File: config.mk
export PLATFORM = asap7
export DESIGN_NAME = ccd_line_timing_gen
export DESIGN_NICKNAME = d
export VERILOG_FILES = /design/src/rtl/ccd_line_timing_gen.sv
export SDC_FILE = /design/constraint.sdc
export NUM_CORES = 1
export LEC_CHECK = 0
export ABC_CLOCK_PERIOD_IN_PS = 1380
export CAP_MARGIN = 5
export CORE_UTILIZATION = 40
export CORNER = WC
export DETAILED_ROUTE_END_ITERATION = 8
export DONT_BUFFER_PORTS = 1
export PLACE_DENSITY = 0.57
export SLEW_MARGIN = 15
export SYNTH_ARGS = -nofsm -noshare
export SYNTH_HDL_FRONTEND = slang
export SYNTH_SLANG_ARGS = --single-unit
File: constraint.sdc
# times in ps, capacitances in fF
create_clock -name clk_100M -period 1380 [get_ports clk_100M]
set_input_delay 0 -clock clk_100M [delete_from_list [all_inputs] [get_ports clk_100M]]
set_output_delay 0 -clock clk_100M [all_outputs]
set_load 5 [all_outputs]
File: src/rtl/ccd_line_timing_gen.sv
// Linear-CCD line timing generator: SH, P1/P2, RS, CP clocks plus per-pixel ADC strobe.
// Optional clamp pulse generation on ccd_cp when CCD_CLAMP_EN is defined (otherwise ccd_cp is held 0).
module ccd_line_timing_gen #(
    parameter int unsigned PIXELS     = 2048,
    parameter int unsigned DUMMY_PIX  = 32,
    parameter int unsigned HALF       = 50,
    parameter int unsigned RS_W       = 5,
    parameter int unsigned CP_W       = 10,
    parameter int unsigned SAMPLE_OFS = 80,
    parameter int unsigned SETUP_CLKS = 100,
    parameter int unsigned SH_W       = 200,
    parameter int unsigned HOLD_CLKS  = 100
) (
    input  logic        clk_100M,
    input  logic        rst,
    input  logic        start,
    input  logic [23:0] int_time,
    input  logic        abort,
    output logic        ready,
    output logic        busy,
    output logic        ccd_p1,
    output logic        ccd_p2,
    output logic        ccd_sh,
    output logic        ccd_rs,
    output logic        ccd_cp,
    output logic        adc_start,
    output logic [(PIXELS > 1 ? $clog2(PIXELS) : 1)-1:0] pixel_idx,
    output logic        line_done
);

    localparam int unsigned PERIOD  = 2 * HALF;
    localparam int unsigned TOTAL   = DUMMY_PIX + PIXELS;
    localparam int unsigned PH_W    = $clog2(PERIOD);
    localparam int unsigned CP_END  = RS_W + CP_W;
    localparam int unsigned PHC_W   = $clog2((CP_END > PERIOD ? CP_END : PERIOD) + 1);
    localparam int unsigned PX_W    = $clog2(TOTAL + 1);
    localparam int unsigned PX1_W   = PX_W + 1;
    localparam int unsigned IDX_W   = (PIXELS > 1) ? $clog2(PIXELS) : 1;
    localparam int unsigned CNT_M1  = (SETUP_CLKS > SH_W) ? SETUP_CLKS : SH_W;
    localparam int unsigned CNT_MAX = (CNT_M1 > HOLD_CLKS) ? CNT_M1 : HOLD_CLKS;
    localparam int unsigned CNT_W   = $clog2(CNT_MAX + 1);

    typedef enum logic [2:0] {
        S_IDLE,
        S_SETUP,
        S_SH,
        S_HOLD,
        S_READOUT,
        S_WAIT,
        S_DONE
    } state_t;

    state_t             state;
    logic [CNT_W-1:0]   cnt;
    logic [PH_W-1:0]    phase;
    logic [PX_W-1:0]    pix;
    logic [23:0]        timer;
    logic [23:0]        int_lat;

    logic               period_end;
    logic               last_period;
    logic [PH_W-1:0]    ro_ph;
    logic [PX_W-1:0]    ro_px;
    logic [PHC_W-1:0]   ph_ext;
    logic [23:0]        timer_inc;
    logic               timer_hit;
    logic               d_p1;
    logic               d_rs;
    logic               d_cp;
    logic               d_adc;
    logic [IDX_W-1:0]   d_idx;

    // Pixel clock decode for the cycle about to be entered (first pixel when leaving HOLD).
    always_comb begin
        period_end  = (phase == PH_W'(PERIOD - 1));
        last_period = period_end && (pix == PX_W'(TOTAL - 1));
        ro_ph       = '0;
        ro_px       = '0;
        if (state == S_READOUT) begin
            ro_ph = period_end ? '0 : phase + PH_W'(1);
            ro_px = period_end ? pix + PX_W'(1) : pix;
        end
        ph_ext    = PHC_W'(ro_ph);
        d_p1      = (ph_ext < PHC_W'(HALF));
        d_rs      = (ph_ext < PHC_W'(RS_W));
`ifdef CCD_CLAMP_EN
        d_cp      = (ph_ext >= PHC_W'(RS_W)) && (ph_ext < PHC_W'(CP_END));
`else
        d_cp      = 1'b0;
`endif
        d_adc     = (ph_ext == PHC_W'(SAMPLE_OFS)) &&
                    ((PX1_W'(ro_px) + PX1_W'(1)) > PX1_W'(DUMMY_PIX));
        d_idx     = IDX_W'(ro_px - PX_W'(DUMMY_PIX));
        timer_inc = (timer == 24'hFF_FFFF) ? timer : timer + 24'd1;
        timer_hit = (timer_inc >= int_lat);
    end

    // Line sequencer; every output is registered with the value for the state being entered.
    always_ff @(posedge clk_100M or posedge rst) begin
        if (rst) begin
            state     <= S_IDLE;
            cnt       <= '0;
            phase     <= '0;
            pix       <= '0;
            timer     <= '0;
            int_lat   <= '0;
            ready     <= 1'b1;
            busy      <= 1'b0;
            ccd_p1    <= 1'b1;
            ccd_p2    <= 1'b0;
            ccd_sh    <= 1'b0;
            ccd_rs    <= 1'b0;
            ccd_cp    <= 1'b0;
            adc_start <= 1'b0;
            pixel_idx <= '0;
            line_done <= 1'b0;
        end else begin
            adc_start <= 1'b0;
            line_done <= 1'b0;
            if (state != S_IDLE) begin
                timer <= timer_inc;
            end
            if (abort && (state != S_IDLE)) begin
                state     <= S_IDLE;
                cnt       <= '0;
                ready     <= 1'b1;
                busy      <= 1'b0;
                ccd_p1    <= 1'b1;
                ccd_p2    <= 1'b0;
                ccd_sh    <= 1'b0;
                ccd_rs    <= 1'b0;
                ccd_cp    <= 1'b0;
                pixel_idx <= '0;
            end else begin
                case (state)
                    S_IDLE: begin
                        if (start) begin
                            state   <= S_SETUP;
                            int_lat <= int_time;
                            cnt     <= '0;
                            ready   <= 1'b0;
                            busy    <= 1'b1;
                        end
                    end
                    S_SETUP: begin
                        if (cnt == CNT_W'(SETUP_CLKS - 1)) begin
                            state  <= S_SH;
                            cnt    <= '0;
                            ccd_sh <= 1'b1;
                            timer  <= '0;
                        end else begin
                            cnt <= cnt + CNT_W'(1);
                        end
                    end
                    S_SH: begin
                        if (cnt == CNT_W'(SH_W - 1)) begin
                            state  <= S_HOLD;
                            cnt    <= '0;
                            ccd_sh <= 1'b0;
                        end else begin
                            cnt <= cnt + CNT_W'(1);
                        end
                    end
                    S_HOLD: begin
                        if (cnt == CNT_W'(HOLD_CLKS - 1)) begin
                            state     <= S_READOUT;
                            cnt       <= '0;
                            phase     <= ro_ph;
                            pix       <= ro_px;
                            ccd_p1    <= d_p1;
                            ccd_p2    <= ~d_p1;
                            ccd_rs    <= d_rs;
                            ccd_cp    <= d_cp;
                            adc_start <= d_adc;
                            if (d_adc) begin
                                pixel_idx <= d_idx;
                            end
                        end else begin
                            cnt <= cnt + CNT_W'(1);
                        end
                    end
                    S_READOUT: begin
                        if (last_period) begin
                            ccd_p1 <= 1'b1;
                            ccd_p2 <= 1'b0;
                            ccd_rs <= 1'b0;
                            ccd_cp <= 1'b0;
                            if (timer_hit) begin
                                state     <= S_DONE;
                                line_done <= 1'b1;
                            end else begin
                                state <= S_WAIT;
                            end
                        end else begin
                            phase     <= ro_ph;
                            pix       <= ro_px;
                            ccd_p1    <= d_p1;
                            ccd_p2    <= ~d_p1;
                            ccd_rs    <= d_rs;
                            ccd_cp    <= d_cp;
                            adc_start <= d_adc;
                            if (d_adc) begin
                                pixel_idx <= d_idx;
                            end
                        end
                    end
                    S_WAIT: begin
                        if (timer_hit) begin
                            state     <= S_DONE;
                            line_done <= 1'b1;
                        end
                    end
                    S_DONE: begin
                        state <= S_IDLE;
                        ready <= 1'b1;
                        busy  <= 1'b0;
                    end
                    default: begin
                        state <= S_IDLE;
                    end
                endcase
            end
        end
    end

endmodule

## Word level (Yosys, flattened, before mapping)

Cells that the tools add are included.
W data, S select, Z words.

| word-level totals | value |
|---|---|
| input bits | 28 |
| register bits after elaboration | 98 |
| output and inout port bits | 20 |

| cells by class | value |
|---|---|
| order comparisons | 4 |
| eq/ne operators | 21 |
| reductions and logical operators | 19 |
| $add $sub $neg | 6 |
| bitwise gates (word level) | 2 |
| mux-type cells | 67 |

Operators by type and width:

| kind | number |
|---|---|
| $mux W24 | 5 |
| $mux W12 | 4 |
| $mux W11 | 4 |
| $mux W8 | 4 |
| $mux W7 | 4 |
| $add A24 B1 Y24 const B | 1 |
| $eq A24 B24 Y1 const B | 1 |
| $ge A24 B24 Y1 | 1 |
| $mux W1 | 24 |
| $pmux W12 S2 | 1 |
| $pmux W8 S3 | 1 |
| $pmux W11 S2 | 1 |
| $mux W3 | 7 |
| $pmux W1 S2 | 9 |
| $pmux W3 S6 | 1 |
| $ne A3 B3 Y1 const B | 5 |
| $eq A7 B7 Y1 const B | 2 |
| $pmux W7 S2 | 1 |
| $add A12 B1 Y13 const B | 1 |
| $gt A13 B6 Y1 const B | 1 |
| $add A12 B1 Y12 const B | 1 |
| $eq A12 B12 Y1 const B | 1 |
| $reduce_bool A3 Y1 | 4 |
| $sub A11 B6 Y11 const B | 1 |
| 22 further kinds | 34 |

## Logic depth before layout (Yosys ltp)

| depth | value |
|---|---|
| word-level depth | 10 |
| depth in mapped cells | 15 |
| gate-level depth less buffers | 10 |

## Least setup slack after synthesis

No wires, ideal clock.

| timing path | value |
|---|---|
| path type | reg2reg |
| start point | reg phase[0] |
| end point | reg pixel_idx[6] in the netlist's numbering |
| data required time | 1347.5 ps |
| setup time | 32.5 ps |
| arrival | 781.9 ps |
| path buffers | 4 |
| period minus slack after synthesis | 814.4 ps |
| path slack | 565.6 ps |
| stages on the path, launching flop included | 15 |
| cell sequence | DFFASRHQNx1 > OR2x6 > OR5x1 > BUFx3 > OR5x1 > BUFx3 > OR5x1 > OR2x6 > OR3x1 > AO21x2 > NAND2x2 > BUFx6f > OR3x1 > OA211x2 > BUFx6f |

| between the ends | value |
|---|---|
| cells in the longest elaborated chain, start to end | 10 |
| elaborated cells between the ends (all ways) | 19 |
| classes of those cells | add/sub: 3; order compare: 1; eq/ne: 3; mux: 9; reduce/logical: 3 |

Ends and longest elaborated chain:

| element | line | text |
|---|---|---|
| start, declared | 55 | `logic [PH_W-1:0] phase;` |
| start signal, assigned | 168 | `phase <= ro_ph;` |
| start signal, assigned | 195 | `phase <= ro_ph;` |
| $eq A7 B7 Y1 | 75 | `period_end = (phase == PH_W'(PERIOD - 1));` |
| $mux W12 | 81 | `ro_px = period_end ? pix + PX_W'(1) : pix;` |
| $mux W12 | 79 | `if (state == S_READOUT) begin` |
| $add A12 B1 Y13 | 92 | `((PX1_W'(ro_px) + PX1_W'(1)) > PX1_W'(DUMMY_PIX));` |
| $gt A13 B6 Y1 | 92 |  |
| $logic_and A1 B1 Y1 | 91 | `d_adc = (ph_ext == PHC_W'(SAMPLE_OFS)) &&` |
| $mux W11 | 175, 202 |  |
| $mux W11 (on tied branches) | 183, 165 |  |
| $pmux W11 S2 | 135 | `case (state)` |
| $mux W11 | 123 | `if (abort && (state != S_IDLE)) begin` |
| end signal, assigned | 176 | `pixel_idx <= d_idx;` |
| end signal, assigned | 203 | `pixel_idx <= d_idx;` |
| end, declared | 27 | `output logic [(PIXELS > 1 ? $clog2(PIXELS) : 1)-1:0] pixel_idx,` |

Parallel ways exist; a longest one is shown, timed or not. The select of a mux whose other input is x is not followed.
A chain may end at the register's enable or synchronous reset.

## Worst setup path after layout

| timing path | value |
|---|---|
| start point | reg timer[1] |
| end point | reg line_done |

| between the ends | value |
|---|---|
| cells in the longest elaborated chain, start to end | 7 |
| elaborated cells between the ends (all ways) | 8 |
| classes of those cells | add/sub: 1; order compare: 1; eq/ne: 1; mux: 5 |

Ends and longest elaborated chain:

| element | line | text |
|---|---|---|
| start, declared | 57 | `logic [23:0] timer;` |
| start signal, assigned | 121 | `timer <= timer_inc;` |
| $add A24 B1 Y24 or $eq A24 B24 Y1 (tied branches) | 94 | `timer_inc = (timer == 24'hFF_FFFF) ? timer : timer + 24'd1;` |
| $mux W24 * | 94 |  |
| $ge A24 B24 Y1 * | 95 | `timer_hit = (timer_inc >= int_lat);` |
| $mux W1 * | 188, 208 |  |
| $mux W1 | 183 | `if (last_period) begin` |
| $pmux W1 S2 * | 135 |  |
| $mux W1 * | 123 |  |
| end signal, assigned | 119 | `line_done <= 1'b0;` |
| end signal, assigned | 190 | `line_done <= 1'b1;` |
| end signal, assigned | 210 | `line_done <= 1'b1;` |
| end, declared | 28 | `output logic line_done` |

Mark *: on every way between the ends. The rest lies on a longest branch, timed or not.

==> impl_results.md <==
* Result of the run: complete, no violations
* Floorplan core area at 241 sq um
* Crit path capture type: flop
* Effective utilization at floorplan at 40.9%
* Share of synthesized area occupied by flip-flops and latches at 37.3%
* Post-synth design cell area at around 100 sq um
* Routed length per placed instance at around 2.1 microns
* Detail Placement HPWL at 1470 microns
* Power per standard cell area at 2430 nW/um^2
* Worst hold slack after final layout at 7.96 ps
* Fraction of final layout cells with drive strength greater than 1 at 35.8%
* Post-CTS setup-driven buffer insertion count at 0
* Primary FF master, synth: DFFASRHQNx1_ASAP7_75t_R
* Vias per cell at 7.31
* Total leakage power at 1160 nW
* Setup skew after layout at roughly 8.6 ps
* Post-CTS clock slew at the launch and capture registers of the worst setup and hold paths at 45 ps
* Mapped Avg Cell Area at 0.135 sq um
* M4 wire len at 124 microns
* Routed M3 length at ~1200 microns
* Area delta synth->final at 13.6%
* Count of unique library cells instantiated by Yosys at 43
* Number of clock sinks at just under 100
* Via count at 7,404
* Clock latency on the worst-skew pair at 99 ps
* Vert. Die Dim at 17.7 microns
* Post-route M2 wirelength at 783 microns
* Setup total negative slack at 0 ps
* CTS Buffer Depth at 2
* Number of nets with antenna violations after routing at 0
* Post-layout worst setup margin at 466 ps
* Number of hold buffers added after cts at 108
* Rel. slew slack at 26.1%
* Drt first-iter violations at 209
* Final-stage net count at slightly above 900
* Kind of launch point of the worst setup path: flop
* Max Cap Viol at 0
* Number of input and output port buffers inserted at 0
* Final cell area excluding filler cells at 112 sq um
* Floorplan die area at 313 sq um
* Non-filler instance count after layout at roughly 1,000
* Sum of internal, switching and leakage power at 272 uW
* Highest Signal Layer: M5
* Global-route total usage across every layer at under 10%
* Number of setup violations in the final report at 0
* Number of hold-slack violations in the final timing report at 0
* Overflow left after global routing at 0
* Yosys reg bits at just under 100
* Largest net degree at the start of global routing at 66
* Cell count after placement at ~900
* Die width at 17.7 microns
* Length of the first detailed-routing pass in iterations at 4
* H-tree Lvls at 3
* Critical Path End: line_done$_DFF_PP0_
* Data required, critical path at between 1000 and 1500 ps
* Worst slack at placement at 503 ps
* Share of the core filled with cells in the final layout at 46.5%
* Standard-cell rows at 57
* Ratio of final minimum period to clock period at 66.2%
* Number of slew-limit violations in the final report at 0
* Total wire length after detailed routing at 2130 microns
* WP data arrival at 986 ps
* Setup crit start: timer[1]$_DFF_PP0_
* Depth of the most critical reg-to-reg path at 12
* CTS tree: built
* Hold Path Stages at 5
* Tmin final at 914 ps
* RR Startpoint: timer[1]$_DFF_PP0_
* Weighted congestion reported at the end of routability-driven placement at 0.574
* I/O pin total at 48
* Synthesized instance count at 729
* Share of synthesized flip-flops with an asynchronous set or reset at 100%
* Slew at the pin closest to its max-slew limit at ~240 ps
* Maximum fanout along the worst path at 19
* RSZ-0062 raised after global routing: no
* Top achievable clock speed at 1090 MHz
* VDD IR max at 0.876 mV
* Inserted Diodes at 0
* TritonCTS Buffers at 9
* DRC at 0
* Setup slack, reg-to-reg at 466 ps
* Critical register-to-register path endpoint: line_done$_DFF_PP0_
* Synth warn at 1
* Number of global-route vias before repair at 6,926
* Global-route wire length before repair at approximately 3400 microns
* Worst hold path class: in -> reg
* Cell at the root of the clock tree: BUFx4_ASAP7_75t_R
* Category of the most critical setup path: reg -> reg
* Placed instance area at 102 sq um
[critical path: stages, from the launching register on]
cell	delay, ps
DFFASRHQNx1_ASAP7_75t_R	137
OR5x1_ASAP7_75t_R	77
BUFx2_ASAP7_75t_R	70
NOR2x1_ASAP7_75t_R	75
AND3x1_ASAP7_75t_R	136
AO21x1_ASAP7_75t_R	59
OA222x2_ASAP7_75t_R	50
AND5x1_ASAP7_75t_R	63
AOI211x1_ASAP7_75t_R	36
OA221x2_ASAP7_75t_R	69
OR3x1_ASAP7_75t_R	55
AOI211x1_ASAP7_75t_R	23
BUFx2_ASAP7_75t_R	33
[logic make-up after synthesis]
family / share of synthesized area (%)
AO/OA/AOI/OAI: 25.5
XOR/XNOR: 4.88
adder cells (fa/ha/maj): 0.400
buffers and inverters: 7.98
flip-flops: 37.3
other: 0.0888
AND/OR/NAND/NOR: 23.9
[routing by layer]
layer	track usage, %	vias up
M7	0	-
M6	0	0
M5	2.33	0
M4	1.33	57
M3	18.3	360
M2	17.6	4210
M1	-	2777
[worst min path at each step]
stage,startpoint,endpoint,slack [ps]
2_1_floorplan,int_time[19],int_lat[19]$_DFFE_PP0P_,7
3_3_place_gp,abort,line_done$_DFF_PP0_,-6
3_5_place_dp,abort,line_done$_DFF_PP0_,-6
4_1_cts,int_time[15],int_lat[15]$_DFFE_PP0P_,0.09
5_1_grt,int_time[11],int_lat[11]$_DFFE_PP0P_,0.8
6_report,int_time[13],int_lat[13]$_DFFE_PP0P_,8
[area by class of cell]
cell class / count / area (sq um)
Tap cell: 114 / 3.32
Clock inverter: 4 / 0.423
Multi-Input combinational cell: 500 / 53.8
Timing Repair Buffer: 121 / 8.94
Tie cell: 98 / 4.29
Sequential cell: 97 / 36.8
Fill cell: 1263 / 129
Clock buffer: 12 / 1.44
Inverter: 67 / 2.97
[power by group]
group          internal, mW  leakage, nW  switching, mW  total [mW]
clock                0.0165         32.2         0.0235      0.0400
combinational        0.0725          904         0.0612       0.135
sequential           0.0747          226         0.0222      0.0971
[placed cells by master (no fill, tap or decap), types with 9 or more instances in the layout]
cell and n:
OR4x1_ASAP7_75t_R 18, NAND2x1_ASAP7_75t_R 49, AOI21x1_ASAP7_75t_R 11, NOR2x1_ASAP7_75t_R 23
XNOR2x2_ASAP7_75t_R 14, OR5x1_ASAP7_75t_R 13, AND2x2_ASAP7_75t_R 28, AO21x1_ASAP7_75t_R 57
DFFASRHQNx1_ASAP7_75t_R 97, OAI21x1_ASAP7_75t_R 30, OA21x2_ASAP7_75t_R 54, BUFx2_ASAP7_75t_R 119
BUFx4_ASAP7_75t_R 9, XOR2x2_ASAP7_75t_R 16, OR2x2_ASAP7_75t_R 25, OA211x2_ASAP7_75t_R 25
TIEHIx1_ASAP7_75t_R 97, INVx1_ASAP7_75t_R 66, AND4x1_ASAP7_75t_R 13, OR3x1_ASAP7_75t_R 45
AND3x1_ASAP7_75t_R 24
[synthesized netlist by cell type, types with 2 or more instances]
master	instances	area [sq um]
AND2x2_ASAP7_75t_R	28	2.45
AO22x1_ASAP7_75t_R	4	0.525
AO31x2_ASAP7_75t_R	4	0.933
DFFASRHQNx1_ASAP7_75t_R	97	36.8
INVx1_ASAP7_75t_R	67	2.93
OAI22x1_ASAP7_75t_R	5	0.729
OA31x2_ASAP7_75t_R	4	0.875
NOR3x1_ASAP7_75t_R	4	0.642
MAJx2_ASAP7_75t_R	3	0.394
XOR2x2_ASAP7_75t_R	16	2.57
OA222x2_ASAP7_75t_R	2	0.350
BUFx2_ASAP7_75t_R	56	4.08
OA211x2_ASAP7_75t_R	25	2.92
OR5x1_ASAP7_75t_R	13	1.52
AND5x1_ASAP7_75t_R	2	0.233
OR3x1_ASAP7_75t_R	45	3.94
OA21x2_ASAP7_75t_R	54	5.51
OR2x2_ASAP7_75t_R	25	2.19
OA22x2_ASAP7_75t_R	2	0.292
AND3x1_ASAP7_75t_R	24	2.10
OA221x2_ASAP7_75t_R	2	0.467
AO221x1_ASAP7_75t_R	7	1.02
OR4x1_ASAP7_75t_R	18	1.84
AOI221x1_ASAP7_75t_R	4	0.816
BUFx6f_ASAP7_75t_R	4	0.583
NAND3x1_ASAP7_75t_R	3	0.481
NAND2x1_ASAP7_75t_R	49	4.29
AOI21x1_ASAP7_75t_R	11	1.28
XNOR2x2_ASAP7_75t_R	14	2.25
OR2x6_ASAP7_75t_R	2	0.350
AO21x1_ASAP7_75t_R	57	4.99
AOI211x1_ASAP7_75t_R	2	0.350
AND4x1_ASAP7_75t_R	13	1.33
NOR2x1_ASAP7_75t_R	23	2.01
OAI21x1_ASAP7_75t_R	30	3.50
BUFx3_ASAP7_75t_R	3	0.262
[registers in the layout, indices dropped and copies added (netlist names), 3 cells and up]
signal,count
int_lat,24
pix,12
phase,7
timer,24
state,3
pixel_idx,11
cnt,8
No activity file was read; power rests on OpenSTA's default activity.
